--- src/rtl/sample_seq_ctrl_pkg.sv ---
// ============================================================================
// Module      : sample_seq_ctrl_pkg
// Description : Shared state encodings and constants for the sample sequencer.
// Revision    : 1.0 - initial release
// ============================================================================
`default_nettype none

package sample_seq_ctrl_pkg;

  localparam logic [2:0] c_ST_IDLE        = 3'd0;
  localparam logic [2:0] c_ST_LOAD        = 3'd1;
  localparam logic [2:0] c_ST_WAIT_ROM    = 3'd2;
  localparam logic [2:0] c_ST_CAPTURE     = 3'd3;
  localparam logic [2:0] c_ST_WAIT_PERIOD = 3'd4;
  localparam logic [2:0] c_ST_INCR        = 3'd5;
  localparam logic [2:0] c_ST_DONE        = 3'd6;

  // A programmed period of zero still spends one cycle in WAIT_PERIOD.
  localparam int c_PERIOD_MIN = 1;

endpackage

`default_nettype wire

--- src/rtl/sample_seq_ctrl_period_timer.sv ---
// ============================================================================
// Module      : period_timer
// Description : Down-counter timing the WAIT_PERIOD interval of the sequencer.
// Revision    : 1.0 - initial release
// ============================================================================
`default_nettype none

module period_timer #(
  parameter int PERIOD_W = 16
) (
  input  logic                clk,
  input  logic                rst,
  input  logic                clear,
  input  logic                load,
  input  logic [PERIOD_W-1:0] load_val,
  input  logic                enable,
  output logic                expired
);

  logic [PERIOD_W-1:0] r_cnt;

  // Loaded with (cycles - 1) so expiry is seen in the last cycle of the wait.
  always_ff @(posedge clk) begin
    if (rst || clear) begin
      r_cnt <= '0;
    end else if (load) begin
      r_cnt <= load_val;
    end else if (enable && (r_cnt != '0)) begin
      r_cnt <= r_cnt - 1'b1;
    end
  end

  assign expired = (r_cnt == '0);

endmodule

`default_nettype wire

--- src/rtl/sample_seq_ctrl.sv ---
// ============================================================================
// Module      : sample_seq_ctrl
// Description : Sample-sequencer controller stepping a ROM pointer through a
//               latched address window with capture strobes and period waits.
// Revision    : 1.0 - initial release
// ============================================================================
`default_nettype none

module sample_seq_ctrl
  import sample_seq_ctrl_pkg::*;
#(
  parameter int ADDR_W   = 8,
  parameter int PERIOD_W = 16,
  parameter int ROM_LAT  = 4
) (
  input  logic                clk,
  input  logic                reset,
  input  logic                start,
  input  logic [ADDR_W-1:0]   start_addr,
  input  logic [ADDR_W-1:0]   end_addr,
  input  logic [PERIOD_W-1:0] period,
  input  logic                loop_mode,
  input  logic                abort,
  output logic                busy,
  output logic [ADDR_W-1:0]   rom_addr,
  output logic                sample_capture,
  output logic                done
);

  localparam int         c_LAT_W      = (ROM_LAT > 0) ? $clog2(ROM_LAT + 1) : 1;
  localparam logic [c_LAT_W-1:0] c_LAT_LOAD = (ROM_LAT > 0) ? c_LAT_W'(ROM_LAT - 1) : '0;
  localparam logic [2:0] c_AFTER_LOAD = (ROM_LAT == 0) ? c_ST_CAPTURE : c_ST_WAIT_ROM;

  logic [2:0]          r_state;
  logic [2:0]          w_next;
  logic [ADDR_W-1:0]   r_start_addr;
  logic [ADDR_W-1:0]   r_end_addr;
  logic [PERIOD_W-1:0] r_period;
  logic                r_loop;
  logic                r_wrap;
  logic [ADDR_W-1:0]   r_rom_addr;
  logic [c_LAT_W-1:0]  r_lat_cnt;
  logic                w_accept;
  logic                w_abort;
  logic                w_period_exp;
  logic                w_at_end;
  logic [PERIOD_W-1:0] w_period_eff;

  assign w_accept     = (r_state == c_ST_IDLE) && start;
  assign w_abort      = (r_state != c_ST_IDLE) && abort;
  assign w_at_end     = (r_rom_addr == r_end_addr);
  assign w_period_eff = (period == '0) ? PERIOD_W'(c_PERIOD_MIN) : period;

  always_ff @(posedge clk) begin
    if (reset) begin
      r_state <= c_ST_IDLE;
    end else begin
      r_state <= w_next;
    end
  end

  always_comb begin
    w_next = r_state;
    case (r_state)
      c_ST_IDLE:        if (start) w_next = c_ST_LOAD;
      c_ST_LOAD:        w_next = c_AFTER_LOAD;
      c_ST_WAIT_ROM:    if (r_lat_cnt == '0) w_next = c_ST_CAPTURE;
      c_ST_CAPTURE:     w_next = c_ST_WAIT_PERIOD;
      c_ST_WAIT_PERIOD: begin
        if (w_period_exp) begin
          w_next = (!w_at_end || r_loop) ? c_ST_INCR : c_ST_DONE;
        end
      end
      c_ST_INCR:        w_next = c_AFTER_LOAD;
      c_ST_DONE:        w_next = c_ST_IDLE;
      default:          w_next = c_ST_IDLE;
    endcase
    if (w_abort) begin
      w_next = c_ST_IDLE;
    end
  end

  always_comb begin
    busy           = (r_state != c_ST_IDLE);
    sample_capture = (r_state == c_ST_CAPTURE);
    done           = (r_state == c_ST_DONE);
  end

  assign rom_addr = r_rom_addr;

  always_ff @(posedge clk) begin
    if (reset) begin
      r_start_addr <= '0;
      r_end_addr   <= '0;
      r_period     <= '0;
      r_loop       <= 1'b0;
    end else if (w_accept) begin
      r_start_addr <= start_addr;
      r_end_addr   <= end_addr;
      r_period     <= w_period_eff;
      r_loop       <= loop_mode;
    end
  end

  // The pointer only moves on accept and when INCR completes without abort.
  always_ff @(posedge clk) begin
    if (reset) begin
      r_rom_addr <= '0;
      r_wrap     <= 1'b0;
    end else begin
      if (w_accept) begin
        r_rom_addr <= start_addr;
        r_wrap     <= 1'b0;
      end else if ((r_state == c_ST_INCR) && !w_abort) begin
        r_rom_addr <= r_wrap ? r_start_addr : r_rom_addr + 1'b1;
      end
      if ((r_state == c_ST_WAIT_PERIOD) && w_period_exp) begin
        r_wrap <= w_at_end && r_loop;
      end
    end
  end

  always_ff @(posedge clk) begin
    if (reset) begin
      r_lat_cnt <= '0;
    end else if ((w_next == c_ST_WAIT_ROM) && (r_state != c_ST_WAIT_ROM)) begin
      r_lat_cnt <= c_LAT_LOAD;
    end else if ((r_state == c_ST_WAIT_ROM) && (r_lat_cnt != '0)) begin
      r_lat_cnt <= r_lat_cnt - 1'b1;
    end
  end

  period_timer #(
    .PERIOD_W (PERIOD_W)
  ) u_period_timer (
    .clk      (clk),
    .rst      (reset),
    .clear    (w_abort),
    .load     (r_state == c_ST_CAPTURE),
    .load_val (r_period - 1'b1),
    .enable   (r_state == c_ST_WAIT_PERIOD),
    .expired  (w_period_exp)
  );

endmodule

`default_nettype wire
--- config.mk ---
export PLATFORM = ihp-sg13g2
export DESIGN_NAME = sample_seq_ctrl
export DESIGN_NICKNAME = d
export VERILOG_FILES = /design/src/rtl/sample_seq_ctrl_pkg.sv /design/src/rtl/sample_seq_ctrl_period_timer.sv /design/src/rtl/sample_seq_ctrl.sv
export SDC_FILE = /design/constraint.sdc
export NUM_CORES = 1
export LEC_CHECK = 0
export ABC_AREA = 1
export BUFFER_PORTS_ARGS = -buffer_cell sg13g2_buf_2
export CORE_MARGIN = 30
export CORE_UTILIZATION = 50
export DETAILED_ROUTE_END_ITERATION = 6
export PLACE_DENSITY = 0.75
export SYNTH_ARGS = -nofsm -noshare
export SYNTH_HDL_FRONTEND = slang
export SYNTH_SLANG_ARGS = --single-unit
--- constraint.sdc ---
create_clock -name clk -period 1.8 [get_ports clk]
set_input_delay 0 -clock clk [delete_from_list [all_inputs] [get_ports clk]]
set_output_delay 0 -clock clk [all_outputs]
set_load 0.01 [all_outputs]
==> run summary, run 1 <==
status = finished with violations
violated checks = fanout limit, setup timing
I/O pin cnt = 48
WL/cell = 21.6 um
CTS HTree Levels = 4
Final Hold Vio Count = 0
PortBufs = 47
setup violators final = 3
CTS tree = done
dominant cells by area after synthesis = dfrbpq_1, a21oi_1, o21ai_1, nand2_1, inv_1
core area = 0.0122 mm^2
Mapped Area = 0.00627 mm^2
CP Max Fanout = 7
Post-DRT Antenna Nets = 0
tapcell count = 0
setup tns final = -0.152 ns
Worst Hold Class = input port to flip-flop
Finished Core Util = 0.687
max-slew violation count = 0
num rows = 29
Setup CP Type = flip-flop to flip-flop
Clock Skew = 0.00346 ns
Clk Latency, worst-skew pair = 0.33 ns
worst path setup slack after routing = -0.0724 ns
RSZ-0062 raised after global routing = true
Vias/cell = 5.52
Syn Area/Cell = 14.6 um^2
nets@finish = 659
Area Overhead vs Synth = 33.7%
CP required = 2.02 ns
post-synth top area share = 0.500
WHS Endpoint = r_state[2]
CP Launch Type = flip-flop
Metal3 Routed Length = 5.17 mm
Worst Max-Slew Pin Slew = 0.218 ns
reg2reg start = r_state[2]
gpl congestion = 0.515
Leakage = 295 nW
Critical Path AT = 2.09 ns
FF-to-FF setup slack = -0.07 ns
Tmin final = 1.87 ns
Reg clk slew, reported paths = 0.03 ns
Final period util = 1.04
first drt pass iteration count = 4
overall routing resource usage = 0.0625
drt first-iter violations = 212
top cells by count, synth = a21oi_1, o21ai_1, dfrbpq_1, inv_1, nand2_1
Post-Synthesis Cells = 429
routed wl Metal4 = 655 um
worst r2r dst = u_period_timer.r_cnt[15]
Max VDD drop = 5600 uV
Die Area = 0.0296 mm^2
max_slew headroom = 0.913
routed vias = 3421
flops & latches, synth = 64
global-route wire length before repair = 20.9 mm
FF-to-FF path depth = 14
maxcap violations = 0
Metal2 Wirelength = 7.55 mm
Yosys top cell by area = dfrbpq_1
routed wire length = 13.4 mm
PD cells = 461 mW/mm^2
count of different cell masters after synthesis = 24
clock tree root buffer cell = buf_4
Num CTS Buffers = 17
initial core utilization = 0.514
DRC violations left = 0
share of layout cells above drive strength 1 = 0.137
clock tree buffer depth = 2
initial antenna violation count = 0
vias in the first global route = 3349
remaining global-route overflow = 0
Chip Height = 172 um
Seq/Total Area, Yosys = 0.500
Post-synth top flop = dfrbpq_1
synth warn = 1
fmax = 534 MHz
CP Capture Type = flip-flop
hold path cells = 3
chip width = 172 um
post-DP HPWL = 9.92 mm
max-fanout violation count = 1
clk sinks = 64
Worst Hold Launch = abort
largest net degree at the start of global routing = 17
Antenna Cells = 0
==> where the power goes <==
part	switching (W)	total [W]	internal [W]
Sequential	0.0000583	0.00216	0.00210
Combinational	0.000364	0.000653	0.000289
Clock	0.000388	0.00106	0.000668
Total	0.000810	0.00387	0.00306
==> through the flow <==
| step | power [W] | std cells | cell area, um^2 | hold WS (ns) | setup WS, ns |
|---|---|---|---|---|---|
| 4_1_cts | 0.00386 | 610 | 8280 | 0.0214 | 0.0156 |
| 2_1_floorplan | 0.00254 | 492 | 6730 | 0.0527 | -0.0205 |
| 3_3_place_gp | 0.00272 | 553 | 7260 | 0.162 | 0.0353 |
| 6_report | 0.00387 | 620 | 8380 | 0.186 | -0.0724 |
| 5_1_grt | 0.00402 | 620 | 8380 | 0.181 | -0.198 |
| 3_5_place_dp | 0.00273 | 553 | 7260 | 0.156 | -0.0614 |
==> per-layer routing <==
layer,track usage,vias up,part of all wire
Metal1,-,1807,-
Metal2,0.169,1509,0.56
Metal3,0.0895,105,0.39
Metal4,0.000767,0,0.049
Metal5,0,-,0
==> registers in the layout, indices dropped and copies added, names as in the netlist <==
name and count:
r_end_addr 8, r_lat_cnt 3, r_loop 1, r_period 16
r_start_addr 8, r_state 3, r_wrap 1, rom_addr 8
u_period_timer.r_cnt 16
==> how the worst max path moves through the flow <==
stage / slack (ns) / startpoint / endpoint
final: -0.07 / r_state[2] / u_period_timer.r_cnt[15]
after global routing: -0.20 / r_state[2] / u_period_timer.r_cnt[15]
after CTS: 0.02 / r_state[0] / r_period[0]
after detailed placement: -0.06 / r_state[2] / u_period_timer.r_cnt[15]
after global placement: 0.04 / r_state[2] / u_period_timer.r_cnt[15]
after floorplan: -0.02 / r_state[2] / u_period_timer.r_cnt[15]
==> worst max-delay path, cell delays in order (launching register included) <==
cell      delay, ns
dfrbpq_2       0.21
inv_8          0.03
nor2b_2        0.18
nand2_2        0.09
nand2_2        0.05
nand2_2        0.07
nor3_2         0.14
nand4_1        0.19
nor3_2         0.14
nand4_1        0.19
nor3_2         0.19
nand2_1        0.09
nand2b_1       0.05
nor2b_2        0.10
nor2b_1        0.03
==> layout make-up <==
type	count	area, um^2
Inverter	54	307
Timing Repair Buffer	132	1410
Clock buffer	17	392
Tie cell	64	464
Sequential cell	64	3140
Fill cell	573	3820
Multi-Input combinational cell	289	2680
==> cell families after synthesis <==
kind of cell              Yosys count  synth area share
AOI/OAI and AO/OA                 138             0.203
DFF                                64             0.500
and+or+nand+nor                   135             0.183
xor gates and xnor gates           16            0.0370
other                               1           0.00116
buffers and inverters              75            0.0758
==> cell usage in the layout (no fill, tap or decap), drive strengths merged <==
cell type / count
nor3: 13
and3: 1
xor2: 5
nor4: 9
nor2: 21
inv: 54
nand3: 10
tiehi: 64
xnor2: 11
a221oi: 4
nand2: 54
a21oi: 67
or2: 2
nor2b: 13
dlygate4sd3: 38
buf: 111
nand2b: 6
nand4: 6
dfrbpq: 64
o21ai: 67
==> what timing repair did <==
item	CTS	global route
pin swaps	2	8
endpoints found under the hold margin	46	1
endpoints found under the setup margin	1	6
hold buffers	37	1
resized for setup	3	7
setup buffers	3	11
cloned	0	0
Power figures use the tool's default switching activity.
==> inputs of run 2 (changes only) <==
Settings changed: CORE_UTILIZATION 50 to 52, PLACE_DENSITY 0.75 to 0.77.
Clock period 1.8 ns to 1.7 ns, I/O delays scaled along.
==> run 2 against run 1 <==
Compared with the run above: the flow finishes with violations (fanout limit); clock skew up 0.0019 ns; routed wire length is 6.4% higher; cell area grew 3.5%; die area decreased by 2.5%; sequential cell count unchanged; hold slack lost 0.12 ns; maximum frequency grew 10%; power increased by 10%; global-route usage is 0.61 points higher; clock-buffer cell count grew 14; non-clock buffer count increased by 23; register-to-register slack improved by 0.08 ns.
==> run summary, run 2 (synthesized netlist as in run 1, its figures left out) <==
Clk Latency, worst-skew pair = 0.33 ns
Chip Height = 170 um
most frequent CP cell = nor3_2
chip width = 170 um
CTS HTree Levels = 4
pre-CTS setup slack = -0.0473 ns
Max VDD drop = 7610 uV
DRC violations left = 0
max-fanout violation count = 1
vias in the first global route = 3455
maxcap violations = 0
CP Max Fanout = 8
Post-DRT Antenna Nets = 0
CTS tree = done
WL/cell = 21.7 um
Antenna Cells = 0
CP max stage cell = dfrbpq_2
PD cells = 491 mW/mm^2
global-route wire length before repair = 22.4 mm
num rows = 28
CP Cell Sequence = inv_8, nor2b_2, buf_8, o21ai_1, nor3_2, nand4_1, nor3_2, nand4_1, nor3_2, nand2_1, nand2b_1, nor2b_1, nor2b_1
Worst Max-Slew Pin Slew = 0.249 ns
tapcell count = 0
Tmin final = 1.70 ns
Inst Count DP = 560
Critical Path AT = 1.91 ns
Reg clk slew, reported paths = 0.03 ns
first drt pass iteration count = 4
clock tree root buffer cell = buf_4
power consumption = 0.00426 W
RSZ-0062 raised after global routing = true
overall routing resource usage = 0.0686
largest net degree at the start of global routing = 17
routed wire length = 14.2 mm
Num CTS Buffers = 17
worst path setup slack after routing = 0.00309 ns
Vias/cell = 5.63
core area = 0.0116 mm^2
gpl congestion = 0.511
CP Launch Type = flip-flop
routed vias = 3697
PortBufs = 47
I/O pin cnt = 48
fmax = 589 MHz
status = finished with violations
CP Capture Type = flip-flop
CP required = 1.92 ns
clock tree buffer depth = 2
setup violators final = 0
share of layout cells above drive strength 1 = 0.135
Area Overhead vs Synth = 38.4%
biggest regs = r_period (16), u_period_timer.r_cnt (16)
Worst Hold Class = input port to flip-flop
initial core utilization = 0.542
violated checks = fanout limit
drt first-iter violations = 276
post-DP HPWL = 10.0 mm
Worst path max stage delay = 0.21 ns
most frequent cells in the layout = buf_1, o21ai_1, a21oi_1, tiehi, dfrbpq_1
final non-filler cell total = 657
Leakage = 244 nW
Fill cells = 501
Final period util = 0.998
initial antenna violation count = 0
max-slew violation count = 0
Setup CP Type = flip-flop to flip-flop
Final Hold Vio Count = 0
Clock Skew = 0.00539 ns
max_slew headroom = 0.901
Die Area = 0.0288 mm^2
remaining global-route overflow = 0
commonest non-fill, non-tap cell in the layout = buf_1
clk sinks = 64
nets@finish = 682
==> run 2: changes by cell type in the layout (fill, tap and decap cells not counted) <==
cell / previous run / this run
buf_2: 53 / 55
nor3_2: 3 / 4
nor2b_2: 3 / 2
nor3_1: 10 / 9
buf_1: 40 / 74
nor2b_1: 10 / 11
nand2_1: 49 / 48
buf_8: 16 / 17
nand2_2: 5 / 6
==> run 2: cell type report <==
type	instances	area, um^2	area share
multi-input combinational	289	2680	0.309
tie	64	464	0.0535
sequential	64	3140	0.362
clock buffer	31	494	0.0569
timing repair buffer	155	1590	0.184
inverter	54	307	0.0353
==> run 2: final timing paths <==
kind                start                        to  slack (ns)  cells past startpoint
min                 start                    r_loop        0.07                      4
max            r_state[2]  u_period_timer.r_cnt[15]       0.003                     13
min reg2reg  r_lat_cnt[2]              r_lat_cnt[2]        0.29                      2
max reg2reg    r_state[2]  u_period_timer.r_cnt[15]       0.003                     13
==> run 2: layer usage <==
layer   global-route usage  up-vias  routed length (um)
Metal5                   0        -                   1
Metal4             0.00280        2                1050
Metal3              0.0925      174                5190
Metal2               0.191     1652                7980
Metal1                   -     1869                   -
==> run 2: critical path: cells and delay by family, from the launching register on <==
kind	cells	cell delay (ns)
AOI/OAI and AO/OA	1	0.09
buffers and inverters	2	0.15
DFF	1	0.21
and+or+nand+nor	10	1.14
==> run 2: metrics by stage <==
stage | instance area [um^2] | hold WS [ns] | TNS [ns] | utilization
finish | 8680 | 0.0693 | 0 | 0.749
global route | 8680 | 0.0664 | -0.379 | 0.749
CTS | 8650 | 0.0638 | 0 | 0.747
detailed placement | 7310 | 0.153 | -0.0473 | 0.631
global placement | 7310 | 0.151 | 0 | 0.631
floorplan | 6730 | 0.0527 | -0.111 | -
==> run 2: power by group <==
part | total [W] | switching, W | internal (W)
sequential | 0.00229 | 0.0000620 | 0.00222
combinational | 0.000725 | 0.000398 | 0.000327
clock | 0.00125 | 0.000449 | 0.000800
==> run 2: what timing repair did <==
action,CTS,global route
hold buffers,38,0
endpoints found under the hold margin,47,0
gates resized for setup,6,7
setup endpoints to repair,1,11
gates cloned,0,0
pin swaps,7,9
setup buffers,27,6
